--- src/rtl/xnor_bist.sv ---
// xnor_bist: clocked self-test sequencer for the mux2_1 XNOR gate.
// Define XNOR_BIST_FAIL_MASK_EN to add the per-vector fail_mask output.
module xnor_bist #(
  parameter int SETTLE_CYCLES = 2,
  parameter int LOOPS         = 1
) (
  input  logic       clk,
  input  logic       rst,
  input  logic       start,
  input  logic       dut_out,
  output logic       a,
  output logic       b,
  output logic       busy,
  output logic       done,
  output logic       pass,
  output logic [7:0] err_count,
  output logic [1:0] first_fail
`ifdef XNOR_BIST_FAIL_MASK_EN
  ,
  output logic [3:0] fail_mask
`endif
);

  // state | meaning
  // IDLE  | waiting for start, a/b parked at 00
  // HOLD  | vector driven, settle counter running, sample at terminal count
  // DONE  | one-cycle done pulse, pass already updated
  typedef enum logic [1:0] {IDLE, HOLD, DONE} state_t;

  localparam logic [3:0] SETTLE_LOAD = 4'(SETTLE_CYCLES);
  localparam logic [7:0] LAST_LOOP   = 8'(LOOPS - 1);

  state_t     state, state_nxt;
  logic [1:0] vec;
  logic [3:0] settle_cnt;
  logic [7:0] loop_cnt;
  logic       accept;
  logic       sample;
  logic       mismatch;
  logic       last_vec;

  assign a        = vec[1];
  assign b        = vec[0];
  assign mismatch = (dut_out != ~(vec[1] ^ vec[0]));
  assign last_vec = (vec == 2'b11) && (loop_cnt == LAST_LOOP);

  always_ff @(posedge clk or posedge rst) begin
    if (rst) state <= IDLE;
    else     state <= state_nxt;
  end

  always_comb begin
    state_nxt = state;
    busy      = 1'b0;
    done      = 1'b0;
    accept    = 1'b0;
    sample    = 1'b0;
    case (state)
      IDLE: begin
        if (start) begin
          accept    = 1'b1;
          state_nxt = HOLD;
        end
      end
      HOLD: begin
        busy = 1'b1;
        if (settle_cnt == 4'd0) begin
          sample = 1'b1;
          if (last_vec) state_nxt = DONE;
        end
      end
      DONE: begin
        done      = 1'b1;
        state_nxt = IDLE;
      end
      default: state_nxt = IDLE;
    endcase
  end

  always_ff @(posedge clk or posedge rst) begin
    if (rst) begin
      vec        <= 2'b00;
      settle_cnt <= 4'd0;
      loop_cnt   <= 8'd0;
      err_count  <= 8'd0;
      first_fail <= 2'b00;
      pass       <= 1'b0;
    end else if (accept) begin
      vec        <= 2'b00;
      settle_cnt <= SETTLE_LOAD;
      loop_cnt   <= 8'd0;
      err_count  <= 8'd0;
      first_fail <= 2'b00;
      pass       <= 1'b0;
    end else if (sample) begin
      vec        <= vec + 2'd1;
      settle_cnt <= SETTLE_LOAD;
      if (vec == 2'b11 && !last_vec) loop_cnt <= loop_cnt + 8'd1;
      if (mismatch) begin
        if (err_count != 8'hff) err_count <= err_count + 8'd1;
        if (err_count == 8'd0)  first_fail <= vec;
      end
      // pass must include the sample taken on this final edge
      if (last_vec) pass <= (err_count == 8'd0) && !mismatch;
    end else if (state == HOLD) begin
      settle_cnt <= settle_cnt - 4'd1;
    end else if (state == DONE) begin
      settle_cnt <= 4'd0;
      loop_cnt   <= 8'd0;
    end
  end

`ifdef XNOR_BIST_FAIL_MASK_EN
  always_ff @(posedge clk or posedge rst) begin
    if (rst)                      fail_mask      <= 4'b0000;
    else if (accept)              fail_mask      <= 4'b0000;
    else if (sample && mismatch)  fail_mask[vec] <= 1'b1;
  end
`endif

endmodule
--- config.mk ---
export PLATFORM = ihp-sg13g2
export DESIGN_NAME = xnor_bist
export DESIGN_NICKNAME = d
export VERILOG_FILES = /design/src/rtl/xnor_bist.sv
export SDC_FILE = /design/constraint.sdc
export NUM_CORES = 1
export LEC_CHECK = 0
export ABC_AREA = 1
export BUFFER_PORTS_ARGS = -buffer_cell sg13g2_buf_2
export CAP_MARGIN = 20
export CORE_MARGIN = 20
export CORE_UTILIZATION = 44
export DETAILED_ROUTE_END_ITERATION = 8
export PLACE_DENSITY = 0.6
export REMOVE_ABC_BUFFERS = 1
export SLEW_MARGIN = 20
export SYNTH_ARGS = -nofsm -noshare
export SYNTH_HDL_FRONTEND = slang
export SYNTH_SLANG_ARGS = --single-unit
--- constraint.sdc ---
create_clock -name clk -period 3.2 [get_ports clk]
set_input_delay 0.16 -clock clk [delete_from_list [all_inputs] [get_ports clk]]
set_output_delay 0.16 -clock clk [all_outputs]
set_load 0.02 [all_outputs]
# Word-level counts from Yosys, hierarchy flattened

Index checks and enable logic that the tools add are counted.

Add/subtract/negate cells: 4
Eq/ne operators: 10
Mux-type cells: 32
Bitwise gates (word level): 2
Reduce and logical (&&, ||, !) cells: 21

Operators by type and width:

| operator              | number |
|---|---|
| $mux W8               | 9 |
| $mux W2               | 9 |
| $add A8 B1 Y8 const B | 2 |
| $logic_not A8 Y1      | 2 |
| $mux W4               | 4 |
| $reduce_and A3 Y1     | 4 |
| $reduce_bool A2 Y1    | 5 |
| $mux W1               | 9 |
| $ne A8 B8 Y1 const B  | 1 |
| $ne A2 B2 Y1 const B  | 3 |
| $eq A2 B2 Y1 const B  | 2 |
| $logic_not A4 Y1      | 1 |
| $pmux W2 S2           | 1 |
| $reduce_bool A4 Y1    | 1 |
| $sub A4 B1 Y4 const B | 1 |
| $logic_and A1 B1 Y1   | 3 |
| $ne A3 B2 Y1 const B  | 1 |
| $ne A3 B3 Y1 const B  | 1 |
| $reduce_bool A3 Y1    | 1 |
| $add A2 B1 Y2 const B | 1 |
| $eq A2 B1 Y1 const B  | 1 |
| $logic_not A1 Y1      | 2 |
| $logic_not A2 Y1      | 1 |
| $reduce_and A2 Y1     | 1 |
| 3 further kinds       | 3 |

Flip-flop bits (word level): 27
Input port bits: 4
Output and inout bits: 15
Word-level logic and storage cells: 76

# Depth between registers and ports, before layout

Gate-level depths: netlist of run 1.

Depth after elaboration: 8
Depth in mapped cells: 10
Depth with buffers taken out: 9

# Worst setup path after synthesis of run 1

OpenSTA, ideal clock, no wires.

Path type: register to register
Start point: register state[0]
End point: register first_fail[0]
Library setup time: 0.117 ns
Arrival: 1.019 ns
Slack: 2.064 ns
Cell stages (with the launch flop): 11
Buffers on the path: 1
Clock period less this slack: 1.136 ns
Path through: dfrbpq_1 > inv_4 > nor2_2 > inv_4 > nor2_2 > inv_4 > nor2_2 > buf_8 > and2_1 > nand2_1 > nand2_1

Cells in the longest elaborated chain, start to end: 4
Elaborated cells between the ends (all ways): 9

RTL lines:

| item                                             | line | RTL |
|---|---|---|
| start: declaration                               | 33   | `state_t state, state_nxt;` |
| start signal: assignment                         | 49   | `else state <= state_nxt;` |
| $eq A2 B1 Y1 or $logic_not A2 Y1 (tied branches) | 58   | `case (state)` |
| $mux W1                                          | 58   |  |
| $reduce_bool A2 Y1 (no source line)              | --   |  |
| $reduce_and A3 Y1 (no source line)               | --   |  |
| end signal: assignment                           | 101  | `if (err_count == 8'd0) first_fail <= vec;` |
| end: declaration                                 | 17   | `output logic [1:0] first_fail` |

Parallel ways exist; a longest one is shown, timed or not.
A chain may end at the register's enable or synchronous reset.

# Worst setup path after layout of run 1

Start point: register err_count[1]
End point: register err_count[6]

Cells in the longest elaborated chain, start to end: 5
Elaborated cells between the ends (all ways): 8

RTL lines:

| item                     | line | RTL |
|---|---|---|
| start: declaration       | 16   | `output logic [7:0] err_count,` |
| start signal: assignment | 100  | `if (err_count != 8'hff) err_count <= err_count + 8'd1;` |
| $add A8 B1 Y8            | 100  |  |
| $mux W8                  | 100  |  |
| $mux W8                  | 99   | `if (mismatch) begin` |
| $mux W8                  | 95   | `end else if (sample) begin` |
| $mux W8                  | 88   | `end else if (accept) begin` |

Parallel ways exist; a longest one is shown, timed or not. The select of a mux whose other input is x is not followed.

==> summary.txt, run 1 <==
Setup path
  – Setup crit start: err_count[1]
  – CP most frequent cell: nand3_1
  – Worst setup SP type: flip-flop
  – RR Startpoint: err_count[1]
  – Critical Path AT: 1.61 ns
  – Max FO, Critical Path: 8
  – Setup CP Type: flip-flop to flip-flop
  – Worst setup EP type: flip-flop
  – Peak per-stage delay on the critical path: 0.43 ns
  – Worst-path cell chain: nand3_1, nor3_1, nand4_1, nand2_2, nand3_1, nand2_1
  – CP max stage cell: nand4_1
  – Critical Path RT: 3.28 ns

Global routing
  – Total grt overflow: 0
  – Vias in the first global route: approximately 1,400
  – All-Layer GR Usage: 0.0476
  – Pin count of the biggest net entering global routing: 9
  – Initial antenna violation count: 0
  – First-pass GRT wire length: 7640 um

Yosys
  – Ys flop type: dfrbpq_1
  – Cells after synthesis: 195
  – Synth warn: 1
  – Synth Area per Inst: 14.2 um2
  – Sequential share of the synthesized area: 0.479
  – Synthesized area: 0.00276 mm2
  – Synthesized flop and latch total: 27
  – Netlist cell types: 22

Die
  – TAP cells: 0
  – Cell row count: 20
  – Initial Util: 0.464
  – Die Height: 119 um
  – Core area: 0.00595 mm2
  – Die area: roughly 0.014 mm2
  – I/O Pins: 19
  – Die X: 119 um

Cells and area
  – Layout net count: 228
  – Share of post-route cells with drive strength above 1: 0.152
  – Commonest cells after routing, fill and taps aside: nand2_1, dfrbpq_1, nand3_1
  – Commonest non-fill, non-tap cell in the layout: nand2_1
  – Fill count: between 300 and 400
  – Final core occ: 0.506
  – Number of diodes: 0
  – Layout Area Growth over Synthesis: 9.06%

STA
  – Slew of the pin with the lowest slew margin: 0.441 ns
  – Number of max-slew violations in the final report: 0
  – Fmax: 0.653 GHz
  – Clock skew: 0.00713 ns
  – Period minus WS final: 1.53 ns
  – Setup Viol. Count Final: 0
  – Final WS setup: 1.67 ns
  – RSZ-0062 raised after global routing: no
  – Final hold violation count: 0
  – Worst slew margin: 0.824
  – Setup_tns: 0 ns
  – Pins over their fanout limit: 0
  – Tcrit/Tclk final: 0.479

Placed design
  – Hpwl dp: about 3600 um
  – RD Place Congestion: 0.502
  – I/O Buffers: 18
  – Pre-CTS setup slack: 1.72 ns

Clock network
  – Hold buffer count at CTS: 0
  – Worst skew pair latency: around 0.20 ns
  – Clock-pin slew on the worst setup and hold paths: 0.05 ns
  – Clock Path Buffers: 2
  – Htree depth: 2
  – CTS Buf Count: 5
  – Clock sinks: 27
  – CTS Root Buffer Type: buf_4
  – Post-CTS Resized: 0
  – CTS tree: built
  – Postcts setup bufs: 0

Drt
  – TritonRoute pass-1 iters: 4
  – Routed WL: around 4700 um
  – Drt wl/cell: about 21 um
  – Vias after detailed routing: between 1,000 and 1,500
  – Drt initial violations: 57
  – Post-route ant nets: 0
  – DRC: 0
  – Detail-routed via count per cell: 5.81

Hold path
  – Min-delay src: start
  – Hold Path Class: input port to flip-flop

Outcome
  – Run status: finished, final reports clean

Power
  – Static leakage: 196 nW
  – Peak supply drop: 0.00231 V
  – Pwr/cell area: 214 mW/mm2

Flow run
  – Max-cap violation count: 0
metal layers:
metal / GRT usage / vias to the layer above / wire [um]
Metal1: - / 713 / -
Metal2: 0.106 / 573 / 2290
Metal3: 0.0861 / 10 / 2360
Metal4: 0 / 0 / 27
Metal5: 0 / - / 0
final cells by class:
type | instances | area (um2) | area share
clock buffers | 5 | 72.6 | 0.0241
clock inverters | 1 | 5.44 | 0.00181
inverters | 24 | 147 | 0.0488
multi-input cells | 140 | 1240 | 0.413
flip-flops and latches | 27 | 1320 | 0.439
repair buffers | 26 | 221 | 0.0734
stage by stage:
| stage | cell area (um2) | power (mW) | instances | hold slack, ns |
|---|---|---|---|---|
| floorplan | 2710 | 0.502 | 191 | 0.261 |
| global placement | 2940 | 0.520 | 217 | 0.285 |
| detailed placement | 2940 | 0.521 | 217 | 0.292 |
| CTS | 3010 | 0.650 | 223 | 0.210 |
| global route | 3010 | 0.665 | 223 | 0.223 |
| finish | 3010 | 0.645 | 223 | 0.219 |
worst paths after layout:
path / end / slack, ns / cells after the start
worst max-delay path: err_count[6] / 1.67 / 6
worst min-delay path: state[0] / 0.22 / 3
worst max register to register: err_count[6] / 1.67 / 6
worst min register to register: first_fail[1] / 0.30 / 2
max in group asynchronous: err_count[2] / 2.45 / 4
min in group asynchronous: err_count[3] / 0.27 / 2
cell families after synthesis:
family | Yosys count | share of synthesized area
buffers and inverters | 28 | 0.0709
AND/OR/NAND/NOR | 119 | 0.370
flip-flops | 27 | 0.479
XOR/XNOR | 6 | 0.0315
AO/OA/AOI/OAI | 15 | 0.0492
power breakdown:
group	switching (mW)	total (mW)	internal (mW)
sequential	0.00918	0.470	0.461
clock	0.0721	0.131	0.0588
combinational	0.0259	0.0440	0.0181
total	0.107	0.645	0.538
state kept, by name, indices dropped and copies added (netlist names):
register    cells
first_fail      2
state           2
vec             2
err_count       8
loop_cnt        8
pass            1
settle_cnt      4
cell usage after synthesis, types with 6 or more instances:
master | count | area, um2
nor3_1 | 8 | 72.6
dfrbpq_1 | 27 | 1320
a21oi_1 | 8 | 72.6
nand3_1 | 24 | 218
o21ai_1 | 7 | 63.5
inv_1 | 21 | 114
nand2_1 | 42 | 305
nand2b_1 | 7 | 63.5
nand4_1 | 8 | 87.1
xnor2_1 | 6 | 87.1
nor2_1 | 12 | 87.1
critical path, delay by kind of cell (launching register included):
family / cells / cell delay, ns
DFF: 1 / 0.24
and+or+nand+nor: 6 / 1.18
No activity file was read; power rests on OpenSTA's default activity.
==> inputs of run 2 (changes only) <==
Clock period 3.2 ns to 1.6 ns, I/O delays scaled along.
==> run 2 against run 1 <==
Combinational power increased by 100%; routed wire length is 2.6% higher; first-iteration DRC count is 8.8% lower; critical endpoint is now first_fail[1]; core utilization grew 0.12 points.
==> summary.txt, run 2 (synthesis gave the netlist of run 1 again) <==
Drt
  – DRC: 0
  – TritonRoute pass-1 iters: 4
  – Drt initial violations: 52
  – Vias after detailed routing: about 1,300
  – Drt wl/cell: about 21 um
  – Detail-routed via count per cell: 5.80
  – Routed WL: around 4800 um
  – Post-route ant nets: 0

Placed design
  – I/O Buffers: 18
  – Hpwl dp: approximately 3700 um
  – RD Place Congestion: between 0.4 and 0.5

Clock network
  – Clock Path Buffers: 2
  – CTS tree: built
  – Post-CTS Resized: 0
  – Hold buffer count at CTS: 0
  – CTS Buf Count: 5
  – CTS Root Buffer Type: buf_4
  – Htree depth: 2
  – Postcts setup bufs: 0
  – Clock-pin slew on the worst setup and hold paths: 0.05 ns
  – Worst skew pair latency: 0.20 ns
  – Clock sinks: 27

Power
  – Pwr Total: roughly 1.3 mW
  – Peak supply drop: 0.00336 V
  – Static leakage: 193 nW
  – Pwr/cell area: approximately 430 mW/mm2

Die
  – Initial Util: 0.464
  – I/O Pins: 19
  – Die X: roughly 120 um
  – Cell row count: 20
  – TAP cells: 0
  – Die area: 0.0142 mm2
  – Core area: between 0.005 and 0.006 mm2
  – Die Height: between 100 and 150 um

STA
  – Fmax: 0.739 GHz
  – Tcrit/Tclk final: 0.845
  – RSZ-0062 raised after global routing: no
  – Slew of the pin with the lowest slew margin: 0.250 ns
  – Pins over their fanout limit: 0
  – Setup_tns: 0 ns
  – Clock skew: 0.00633 ns
  – Number of max-slew violations in the final report: 0
  – Period minus WS final: 1.35 ns
  – Setup Viol. Count Final: 0
  – Final hold violation count: 0
  – Worst slew margin: 0.900

Hold path
  – Hold Path Class: input port to flip-flop
  – Hold path depth: 3
  – End point of the worst hold path: state[0]
  – Min-delay src: start

Setup path
  – Worst setup EP type: flip-flop
  – Worst setup SP type: flip-flop
  – Peak per-stage delay on the critical path: between 0.2 and 0.25 ns
  – RR Endpoint: first_fail[1]
  – Critical Path RT: approximately 1.7 ns
  – RR Startpoint: state[0]
  – Buf+Inv Stages, Crit Path: 4
  – CP max stage cell: dfrbpq_1
  – Critical Path AT: 1.45 ns
  – Max FO, Critical Path: 8
  – R2R depth: 10
  – Setup CP Type: flip-flop to flip-flop
  – R2r setup slk: 0.25 ns
  – Critical path's top delay family: simple AND/OR/NAND/NOR gates
  – Worst-path cell chain: inv_4, nor2_2, inv_4, nor2_2, inv_4, nor2_2, buf_1, a21oi_1, nand2_1, nand2_1

Cells and area
  – Commonest cells after routing, fill and taps aside: nand2_1, dfrbpq_1, nand3_1
  – Fill count: 371
  – Largest registers: err_count (8), loop_cnt (8), settle_cnt (4)
  – Number of diodes: 0
  – Layout net count: 229
  – Share of post-route cells with drive strength above 1: 0.152
  – Final core occ: 0.508
  – Commonest non-fill, non-tap cell in the layout: nand2_1
  – Layout Area Growth over Synthesis: 9.32%

Flow run
  – Max-cap violation count: 0

Global routing
  – Initial antenna violation count: 0
  – All-Layer GR Usage: 0.0491
  – First-pass GRT wire length: 7570 um
  – Pin count of the biggest net entering global routing: 9
  – Total grt overflow: 0
  – Vias in the first global route: 1,299

Outcome
  – Run status: finished, final reports clean
## run 2: how the worst max path moves through the flow
stage	startpoint	endpoint	cells past startpoint
3_3_place_gp	err_count[2]	err_count[2]	6
6_report	state[0]	first_fail[1]	10
2_1_floorplan	err_count[1]	err_count[5]	6
4_1_cts	state[0]	first_fail[1]	10
3_5_place_dp	state[0]	first_fail[1]	10
5_1_grt	state[0]	first_fail[1]	10
## run 2: metrics by stage
| step | hold WS [ns] | instance area, um2 | instances | setup WS [ns] |
|---|---|---|---|---|
| after global routing | 0.127 | 3020 | 224 | 0.120 |
| after floorplan | 0.233 | 2710 | 191 | 0.349 |
| after detailed placement | 0.283 | 2940 | 218 | 0.232 |
| final | 0.132 | 3020 | 224 | 0.247 |
| after CTS | 0.123 | 3020 | 224 | 0.237 |
| after global placement | 0.278 | 2940 | 218 | 0.335 |
## run 2: area by class of cell
| cell class | instances | area [um2] | area share |
|---|---|---|---|
| clock inverter | 1 | 5.44 | 0.00180 |
| sequential | 27 | 1320 | 0.438 |
| clock buffer | 5 | 72.6 | 0.0240 |
| inverter | 24 | 147 | 0.0486 |
| timing repair buffer | 27 | 229 | 0.0757 |
| multi-input combinational | 140 | 1240 | 0.412 |
## run 2: per-layer routing
metal | vias up | GRT usage | routed length (um) | part of all wire
Metal5 | - | 0 | 0 | 0
Metal4 | 0 | 0 | 50 | 0.010
Metal3 | 12 | 0.0866 | 2410 | 0.50
Metal2 | 573 | 0.113 | 2330 | 0.49
Metal1 | 714 | - | - | -
## run 2: power breakdown
group	internal [mW]	switching [mW]
registers	0.922	0.0192
clock network	0.118	0.147
logic	0.0357	0.0521
total	1.08	0.218
## run 2: worst min-delay path: cells and delay by family
family                 cells  cell delay (ns)
AND/OR/NAND/NOR            1             0.04
AO/OA/AOI/OAI              1             0.09
buffers and inverters      1             0.06
==> inputs of run 3 (changes only) <==
Settings changed: PLACE_DENSITY 0.6 to 0.63.
Clock period 1.6 ns to 1.2 ns, I/O delays scaled along.
==> run 3 against run 2 <==
Fmax is 23% higher; worst setup slack worse by 0.14 ns; sequential share of layout area is 1.2 points lower; clock-buffer cell count stayed put; combinational power is 37% higher; cell area is 3.1% higher; die area stayed put; clock power is 31% higher; clock skew is 0.0026 ns higher; cell count is 3.6% higher; via count is 4.6% higher; critical path type unchanged; largest cell class unchanged; highest routed layer unchanged.
==> summary.txt, run 3 (synthesis gave the netlist of run 1 again) <==
Hold path
  – Hold path depth: 3
  – Hold Path Class: input port to flip-flop
  – End point of the worst hold path: state[0]
  – Min-delay src: start

Setup path
  – R2R depth: 8
  – Setup CP Type: flip-flop to flip-flop
  – Critical Path RT: 1.28 ns
  – R2r setup slk: 0.10 ns
  – RR Endpoint: err_count[4]
  – Worst setup EP type: flip-flop
  – Max FO, Critical Path: 5
  – Worst setup SP type: flip-flop
  – RR Startpoint: settle_cnt[0]
  – Critical Path AT: 1.17 ns

Placed design
  – RD Place Congestion: 0.492
  – I/O Buffers: 18
  – Hpwl dp: ~3800 um
  – Dpl cells: 224

Drt
  – Drt initial violations: 72
  – Routed WL: 4890 um
  – Detail-routed via count per cell: 5.86
  – Vias after detailed routing: 1,359
  – TritonRoute pass-1 iters: 4
  – Drt wl/cell: 21.1 um
  – DRC: 0
  – Post-route ant nets: 0

Power
  – Pwr Total: 1.72 mW
  – Pwr/cell area: between 500 and 600 mW/mm2
  – Peak supply drop: about 0.0050 V
  – Static leakage: 191 nW

Cells and area
  – Largest registers: err_count (8), loop_cnt (8), settle_cnt (4)
  – Commonest cells after routing, fill and taps aside: nand2_1, dfrbpq_1, nand3_1
  – Layout Area Growth over Synthesis: 12.7%
  – Number of diodes: 0
  – Share of post-route cells with drive strength above 1: 0.185
  – Fin cells: 232
  – Commonest non-fill, non-tap cell in the layout: nand2_1
  – Layout net count: 237

Die
  – Cell row count: 20
  – TAP cells: 0
  – I/O Pins: 19
  – Initial Util: 0.464
  – Die Height: approximately 120 um
  – Die area: 0.0142 mm2
  – Die X: 119 um
  – Core area: 0.00595 mm2

Global routing
  – Total grt overflow: 0
  – Vias in the first global route: 1,446
  – All-Layer GR Usage: 0.0515
  – First-pass GRT wire length: slightly above 8000 um
  – Pin count of the biggest net entering global routing: 9
  – Initial antenna violation count: 0

STA
  – Final hold violation count: 0
  – Pins over their fanout limit: 0
  – RSZ-0062 raised after global routing: no
  – Tcrit/Tclk final: 0.913
  – Number of max-slew violations in the final report: 0
  – Period minus WS final: 1.10 ns
  – Worst slew margin: 0.902
  – Fmax: 0.913 GHz
  – Clock skew: slightly below 0.009 ns
  – Slew of the pin with the lowest slew margin: 0.247 ns
  – Setup Viol. Count Final: 0

Clock network
  – Hold buffer count at CTS: 0
  – CTS Buf Count: 5
  – CTS Root Buffer Type: buf_4
  – Clock sinks: 27
  – Clock-pin slew on the worst setup and hold paths: 0.05 ns
  – Worst skew pair latency: 0.20 ns
  – Clock Path Buffers: 2
  – CTS tree: built
  – Htree depth: 2

Flow run
  – Max-cap violation count: 0

Outcome
  – Run status: finished, final reports clean
run 3: cell count changes in the layout (fill, tap and decap cells not counted), moves of 2 or more:
cell      previous run  this run
buf_1                9        12
buf_2               18        22
dfrbpq_1            27        25
dfrbpq_2             0         2
run 3: worst max path at each step:
stage             startpoint            end  slack, ns  depth (start not counted)
2_1_floorplan   err_count[1]   err_count[5]      -0.05                          6
3_3_place_gp   settle_cnt[0]   err_count[2]       0.12                          8
3_5_place_dp   settle_cnt[0]  first_fail[0]       0.06                          9
4_1_cts         err_count[0]   err_count[1]       0.05                          7
5_1_grt        settle_cnt[0]  first_fail[1]     0.0005                          9
6_report       settle_cnt[0]   err_count[4]       0.10                          8
run 3: worst max-delay path, cell delays in order (launching register included):
cell,delay (ns)
dfrbpq_2,0.21
nor3_2,0.12
nand2_2,0.09
nor2_2,0.12
inv_4,0.04
nor2_2,0.11
buf_2,0.13
nand4_1,0.12
nand2_1,0.06
run 3: timing repair:
item / 4_1_cts / 5_1_grt
gates resized for setup: 0 / 9
setup buffers: 0 / 2
endpoints found under the setup margin: 0 / 18
run 3: cell type report:
class / instances / area (um2)
multi-input cells: 140 / 1250
inverters: 24 / 149
clock buffers: 5 / 72.6
fillers: 349 / 2840
clock inverters: 1 / 5.44
repair buffers: 35 / 310
flip-flops and latches: 27 / 1330
run 3: report_power, final:
part | total (mW) | internal [mW] | switching, mW
clock | 0.348 | 0.157 | 0.191
combinational | 0.120 | 0.0488 | 0.0710
sequential | 1.25 | 1.23 | 0.0241
total | 1.72 | 1.44 | 0.286
run 3: per-layer routing:
| layer | vias to the layer above | GRT usage | routed length [um] |
|---|---|---|---|
| Metal3 | 28 | 0.0848 | 2290 |
| Metal4 | 0 | 0 | 135 |
| Metal1 | 728 | - | - |
| Metal2 | 603 | 0.127 | 2460 |
| Metal5 | - | 0 | 0 |
run 3: per-stage QoR:
| stage | instance area (um2) | setup slack (ns) | util | setup TNS [ns] | hold slack [ns] |
|---|---|---|---|---|---|
| 3_3_place_gp | 2990 | 0.117 | 0.502 | 0 | 0.284 |
| 3_5_place_dp | 2990 | 0.0628 | 0.502 | 0 | 0.283 |
| 4_1_cts | 3070 | 0.0500 | 0.515 | 0 | 0.111 |
| 6_report | 3120 | 0.104 | 0.523 | 0 | 0.120 |
| 5_1_grt | 3120 | 0.000470 | 0.523 | 0 | 0.131 |
| 2_1_floorplan | 2710 | -0.0515 | - | -0.356 | 0.213 |
